### src/rtl/cmd_decoder_pkg.sv
// cmd_decoder_pkg: shared widths, command bit positions and FSM states for the SPI command decoder
package cmd_decoder_pkg;
  localparam int ADDR_W       = 6;
  localparam int DATA_W       = 8;
  localparam int CMD_RW_BIT   = 7;
  localparam int CMD_RSVD_BIT = 6;
  typedef enum logic [2:0] {IDLE, WDATA, RACC, RDATA, DONE} state_t;
endpackage

### src/rtl/cmd_decoder.sv
// cmd_decoder: turns chip-select framed SPI bytes into register read/write strobes; CMD_DECODER_BURST_EN enables auto-increment bursts
module cmd_decoder #(
  parameter int ADDR_W = cmd_decoder_pkg::ADDR_W,
  parameter int DATA_W = cmd_decoder_pkg::DATA_W
) (
  input  logic              clk,
  input  logic              rst,
  input  logic              frame_active,
  input  logic              rx_valid,
  input  logic [DATA_W-1:0] rx_byte,
  output logic [DATA_W-1:0] tx_byte,
  output logic              tx_valid,
  output logic              read,
  output logic              write,
  output logic [ADDR_W-1:0] addr,
  output logic [DATA_W-1:0] data_write,
  input  logic [DATA_W-1:0] data_read,
  output logic              cmd_err
);
  import cmd_decoder_pkg::*;
  state_t              state_q;
  logic                read_q, write_q, tx_valid_q, cmd_err_q;
  logic                act_q, blk_q;
  logic [ADDR_W-1:0]   addr_q;
  logic [DATA_W-1:0]   data_write_q, tx_byte_q;
  // Command FSM; blk_q keeps a frame interrupted by reset ignored until chip-select cycles
  always_ff @(posedge clk) begin
    if (rst) begin
      state_q      <= IDLE;
      read_q       <= 1'b0;
      write_q      <= 1'b0;
      tx_valid_q   <= 1'b0;
      cmd_err_q    <= 1'b0;
      addr_q       <= '0;
      data_write_q <= '0;
      tx_byte_q    <= '0;
      act_q        <= 1'b0;
      blk_q        <= 1'b1;
    end else begin
      act_q      <= frame_active;
      read_q     <= 1'b0;
      write_q    <= 1'b0;
      tx_valid_q <= read_q;
      if (read_q) tx_byte_q <= data_read;
`ifdef CMD_DECODER_BURST_EN
      if (write_q) addr_q <= addr_q + 1'b1;
`endif
      if (frame_active && !act_q) cmd_err_q <= 1'b0;
      if (!frame_active) begin
        state_q <= IDLE;
        blk_q   <= 1'b0;
      end else if (!blk_q) begin
        case (state_q)
          IDLE: if (rx_valid) begin
            addr_q <= rx_byte[ADDR_W-1:0];
            if (rx_byte[CMD_RSVD_BIT]) begin
              cmd_err_q <= 1'b1;
              state_q   <= DONE;
            end else if (rx_byte[CMD_RW_BIT]) begin
              state_q <= WDATA;
            end else begin
              read_q  <= 1'b1;
              state_q <= RACC;
            end
          end
          WDATA: if (rx_valid) begin
            write_q      <= 1'b1;
            data_write_q <= rx_byte;
`ifndef CMD_DECODER_BURST_EN
            state_q      <= DONE;
`endif
          end
          RACC: state_q <= RDATA;
          RDATA: if (rx_valid) begin
`ifdef CMD_DECODER_BURST_EN
            addr_q  <= addr_q + 1'b1;
            read_q  <= 1'b1;
            state_q <= RACC;
`else
            state_q <= DONE;
`endif
          end
          default: ;
        endcase
      end
    end
  end
  assign tx_byte    = tx_byte_q;
  assign tx_valid   = tx_valid_q;
  assign read       = read_q;
  assign write      = write_q;
  assign addr       = addr_q;
  assign data_write = data_write_q;
  assign cmd_err    = cmd_err_q;
endmodule

### config.mk
export PLATFORM = asap7
export DESIGN_NAME = cmd_decoder
export DESIGN_NICKNAME = d
export VERILOG_FILES = /design/src/rtl/cmd_decoder_pkg.sv /design/src/rtl/cmd_decoder.sv
export SDC_FILE = /design/constraint.sdc
export NUM_CORES = 1
export LEC_CHECK = 0
export BUFFER_PORTS_ARGS = -buffer_cell BUFx2_ASAP7_75t_R
export CAP_MARGIN = 20
export CORE_MARGIN = 1.2
export CORE_UTILIZATION = 50
export CORNER = BC
export CTS_CLUSTER_DIAMETER = 8
export DETAILED_ROUTE_END_ITERATION = 8
export PLACE_DENSITY = 0.79
export SYNTH_ARGS = -nofsm -noshare
export SYNTH_HDL_FRONTEND = slang
export SYNTH_SLANG_ARGS = --single-unit
### constraint.sdc
# times in ps, capacitances in fF
create_clock -name clk -period 190 [get_ports clk]
set_input_delay 19 -clock clk [delete_from_list [all_inputs] [get_ports clk]]
set_output_delay 19 -clock clk [all_outputs]
set_load 2 [all_outputs]
==> results of run 1 <==
-- synthesized netlist by cell type (all sizes together) --
library cell  number  area, sq um
AND4               1        0.102
OR3                3        0.277
NOR2               2        0.175
AO21               3        0.262
DFFHQN            31         9.04
OR2               14         1.22
AND5               1        0.117
INV               33         1.44
AO32               1        0.117
OA211             24         2.80
AND2               2        0.175
NAND2             13         1.25
OR4                1        0.102
NAND3              1        0.160
AOI211             1        0.175
BUF                6        0.773
AND3               3        0.262
-- metrics by stage --
step / total power [uW] / instance area [sq um] / cells
2_1_floorplan: 285 / 18.5 / 140
3_3_place_gp: 299 / 22.5 / 224
3_5_place_dp: 300 / 22.5 / 224
4_1_cts: 442 / 23.3 / 235
5_1_grt: 455 / 23.7 / 240
6_report: 442 / 23.7 / 240
-- layout make-up --
| type | count | area (sq um) |
|---|---|---|
| clock buffer | 8 | 0.671 |
| fill | 183 | 10.3 |
| inverter | 33 | 1.44 |
| multi-input combinational | 70 | 7.20 |
| sequential | 31 | 9.04 |
| tap | 42 | 1.22 |
| timing repair buffer | 56 | 4.13 |
-- critical path, cell delays in order (launching register included) --
cell and delay (ps):
DFFHQNx1 59, INVx1 34, BUFx2 23
-- routing by layer --
layer,global-route usage,wire length [um]
M6,0,0
M3,0.117,158
M2,0.132,132
M7,0,0
M4,0.0349,36
M5,0.0389,31
-- registers in the layout (all words and copies together) (netlist names) --
signal      cells
data_write      8
tx_valid        1
act_q           1
addr            6
tx_byte         8
write           1
cmd_err         1
blk_q           1
state_q         3
read            1
-- where the power goes --
group	switching [uW]	internal, uW
registers	2.41	250
logic	19.9	21.4
clock network	81.2	67.2
total	104	339
-- logic make-up (layout without fill, tap and decap cells) --
kind of cell / count (synthesis) / after routing
flops: 31 / 31
simple gates: 41 / 41
buf+inv: 39 / 97
compound gates: 29 / 29
-- how the worst min path moves through the flow --
stage | startpoint | end | slack (ps) | cells past startpoint
after floorplan | rst | tx_valid | 14 | 1
after CTS | rx_byte[2] | data_write[2] | 0.5 | 2
after global placement | rst | tx_valid | 33 | 2
after detailed placement | rst | tx_valid | 33 | 2
final | rx_byte[0] | data_write[0] | 2 | 2
after global routing | rx_byte[0] | data_write[0] | 0.08 | 2
==> results.txt, run 1 <==
Synth Net Count -> 160
CP startpoint kind -> register
Commonest non-fill, non-tap cell in the layout -> BUFx2
CP Max Fanout -> 10
RSZ-0062 raised after global routing -> no
Post-layout util -> 0.698
Peak supply drop -> 4.96 mV
Post-route setup slack -> 16.7 ps
Total grt overflow -> 0
Status -> complete, no violations
Tmin final -> 173 ps
# IOs -> 46
Worst Max-Slew Pin Slew -> 52.7 ps
GRT Util Overall -> 0.0650
# diodes -> 0
Critical Path RT -> 171 ps
Worst Skew -> 2.78 ps
Largest net degree at the start of global routing -> 25
DR pass1 iterations -> 2
Final WL -> 358 um
Share of layout cells above drive strength 1 -> 0.540
CTS tree -> built
# setup viols final -> 0
CP endpoint -> read
Post-synthesis simple-gate area fraction -> 0.209
Post-DRT Antenna Nets -> 0
Number of synthesized register bits -> 31
Total number of vias -> 1370
Die area -> 71.8 sq um
RR Endpoint -> addr[1]
Post-synthesis cell type count -> 21
Layout Nets -> 217
Vias in the first global route -> 1322
Pwr/cell area -> 18600 mW/mm^2
Worst R2R Path Depth -> 4
First-pass GRT wire length -> 571 um
Most frequent cells in the layout -> BUFx2 (59), INVx1 (33), DFFHQNx1 (31), OA211x2 (24), OR2x2 (14)
Critical path endpoint category -> primary output
Cells after synthesis -> 140
Synthesized area -> 18.5 sq um
Clk pin slew, worst setup/hold paths -> 21 ps
Final max-slew violation count -> 0
Path category of the worst min-delay check -> in -> reg
Arrival time worst endpoint -> 154 ps
Core area -> 34.0 sq um
Pre-CTS WS -> 32.3 ps
Clk sinks -> 31
Starting Density -> 0.543
Largest family of logic cells by synthesized area -> simple AND/OR/NAND/NOR gates
H-tree depth -> 2
Bufs on Longest Clock Path -> 2
Layout area overhead -> 28.4%
Max_cap viols -> 0
Port bufs -> 45
Final-report hold violation count -> 0
Post-DP HPWL -> 278 um
Slew Limit Headroom -> 0.835
DR DRC count -> 0
Post-CTS Repair Setup Buffers -> 0
Final worst path period share -> 0.912
LEAKAGE -> 0.0154 uW
Die W -> 8.48 um
Drt first-iter violations -> 56
Worst Setup SP -> read
Register area share after synthesis -> 0.490
Cts repair resizes -> 0
TritonCTS buffer count -> 5
RePlAce Congestion -> 0.516
Reg2reg setup slack -> 37 ps
Ys Warns -> 1
Post-synthesis adder-cell area fraction -> 0
RR Startpoint -> state_q[2]
Avg WL per Cell -> 1.49 um
Compound-Gate Fraction of Synth Area -> 0.182
Core Rows -> 21
Die height -> 8.48 um
Via density per instance -> 5.71
Hold buffer count at cts -> 3
Setup TNS Final -> 0 ps
Hold WS -> 2.21 ps
Crit Path Category -> reg -> out
Synth Area per Inst -> 0.132 sq um
CTS Root Cell -> BUFx2
Fmax -> 5.77 GHz
Post-synthesis xor/xnor area fraction -> 0
Clock latency at the later pin of the worst-skew pair -> 37 ps
(Power assumes the default switching activity.)
==> inputs of run 2 (changes only) <==
--- a/config.mk
+++ b/config.mk
@@ -12,7 +12,7 @@
 export CORNER = BC
 export CTS_CLUSTER_DIAMETER = 8
 export DETAILED_ROUTE_END_ITERATION = 8
-export PLACE_DENSITY = 0.79
+export PLACE_DENSITY = 0.83
 export SYNTH_ARGS = -nofsm -noshare
 export SYNTH_HDL_FRONTEND = slang
 export SYNTH_SLANG_ARGS = --single-unit
==> run 2 against run 1 <==
Effect of this change:
- fmax rose by 0.24%
- cell count decreased by 1.7%
- largest cell class unchanged
- cell area decreased by 1.2%
- die area stayed put
- register-to-register slack worse by 5 ps
- critical path type unchanged
- setup slack gained 0.42 ps
- routed wire length is 2.0% higher
- first-iteration DRC count is 50% lower
- non-clock buffer count fell by 4
- core utilization is 0.86 points lower
==> results.txt, run 2 (synthesis gave the netlist of run 1 again) <==
Reg2reg setup slack -> 31 ps
# setup viols final -> 0
Clock latency at the later pin of the worst-skew pair -> 36 ps
Slowest CP cell -> DFFHQNx1
Post-CTS Repair Setup Buffers -> 0
# IOs -> 46
Slew Limit Headroom -> 0.832
RSZ-0062 raised after global routing -> no
GRT Util Overall -> 0.0663
H-tree depth -> 2
Crit Path Category -> reg -> out
Pwr/cell area -> 18800 mW/mm^2
Critical path endpoint category -> primary output
Via density per instance -> 5.73
Tmin final -> 173 ps
CP top delay family -> flip-flops
Arrival time worst endpoint -> 154 ps
Layout Nets -> 213
DR DRC count -> 0
Crit-path cells -> INVx1 -> BUFx2
Starting Density -> 0.543
Die area -> 71.8 sq um
Worst Max-Slew Pin Slew -> 53.6 ps
CP Max Fanout -> 10
Core Rows -> 21
First-pass GRT wire length -> 577 um
Clk pin slew, worst setup/hold paths -> 21 ps
CTS Root Cell -> BUFx2
Status -> complete, no violations
Post-DP HPWL -> 289 um
Post-DRT Antenna Nets -> 0
Fmax -> 5.78 GHz
Path category of the worst min-delay check -> in -> reg
Share of layout cells above drive strength 1 -> 0.531
Clk sinks -> 31
DR pass1 iterations -> 3
Avg WL per Cell -> 1.55 um
Drt first-iter violations -> 28
Die height -> 8.48 um
Worst path depth -> 2
Worst Skew -> 2.73 ps
Most frequent cells in the layout -> BUFx2 (55), INVx1 (33), DFFHQNx1 (31), OA211x2 (24), OR2x2 (14)
Core area -> 34.0 sq um
Total number of vias -> 1352
Setup TNS Final -> 0 ps
Final-report hold violation count -> 0
Max_cap viols -> 0
Commonest non-fill, non-tap cell in the layout -> BUFx2
CP startpoint kind -> register
Min-Delay Path Depth -> 2
Fillers -> 202
Peak supply drop -> 5.62 mV
Vias in the first global route -> 1347
RePlAce Congestion -> 0.517
Final worst path period share -> 0.910
Total grt overflow -> 0
Die W -> 8.48 um
LEAKAGE -> 0.0153 uW
Final max-slew violation count -> 0
Bufs on Longest Clock Path -> 2
Worst R2R Path Depth -> 4
CTS tree -> built
Critical Path RT -> 171 ps
WP buf/inv -> 2
Hold WS -> 1.99 ps
Layout area overhead -> 26.9%
Port bufs -> 45
TritonCTS buffer count -> 5
Largest net degree at the start of global routing -> 20
# diodes -> 0
Final WL -> 365 um
CP max stage delay -> 59 ps
run 2: per-stage QoR:
stage	power (uW)	area (sq um)	utilization	cells	setup WS (ps)
detailed placement	300	22.5	0.661	224	32.1
CTS	441	23.3	0.687	235	18.9
global placement	299	22.5	0.661	224	35.7
finish	440	23.4	0.689	236	17.1
global route	451	23.4	0.689	236	9.05
floorplan	285	18.5	-	140	36.1
run 2: layout make-up:
| class | instances | area [sq um] | share of cell area |
|---|---|---|---|
| flip-flops and latches | 31 | 9.04 | 0.386 |
| multi-input cells | 70 | 7.20 | 0.308 |
| repair buffers | 52 | 3.83 | 0.164 |
| inverters | 33 | 1.44 | 0.0616 |
| well taps | 42 | 1.22 | 0.0523 |
| clock buffers | 8 | 0.671 | 0.0286 |
run 2: path summary, 6_finish.rpt:
kind / from / to
setup reg to reg: state_q[2] / addr[1]
hold / removal: rx_byte[4] / data_write[4]
setup / recovery: read / read
hold reg to reg: act_q / cmd_err
run 2: metal layers:
metal,global-route usage,vias to the layer above,wire length (um)
M7,0,-,0
M6,0,0,0
M5,0.0389,0,34
M4,0.0337,35,36
M3,0.136,86,172
M2,0.118,675,122
M1,-,556,-
run 2: what timing repair did:
action | CTS | global route
hold buffers | 3 | 1
hold endpoints to repair | 4 | 1
resized for setup | 0 | 0
run 2: where the power goes:
part / switching [uW] / internal [uW] / total [uW]
logic: 19.4 / 20.1 / 39.5
clock network: 80.6 / 67.2 / 148
registers: 2.43 / 250 / 252
total: 102 / 337 / 440
run 2: worst register-to-register path: cells and delay by family (launching register included):
kind	cells	stage delay, ps
and+or+nand+nor	4	102
DFF	1	50
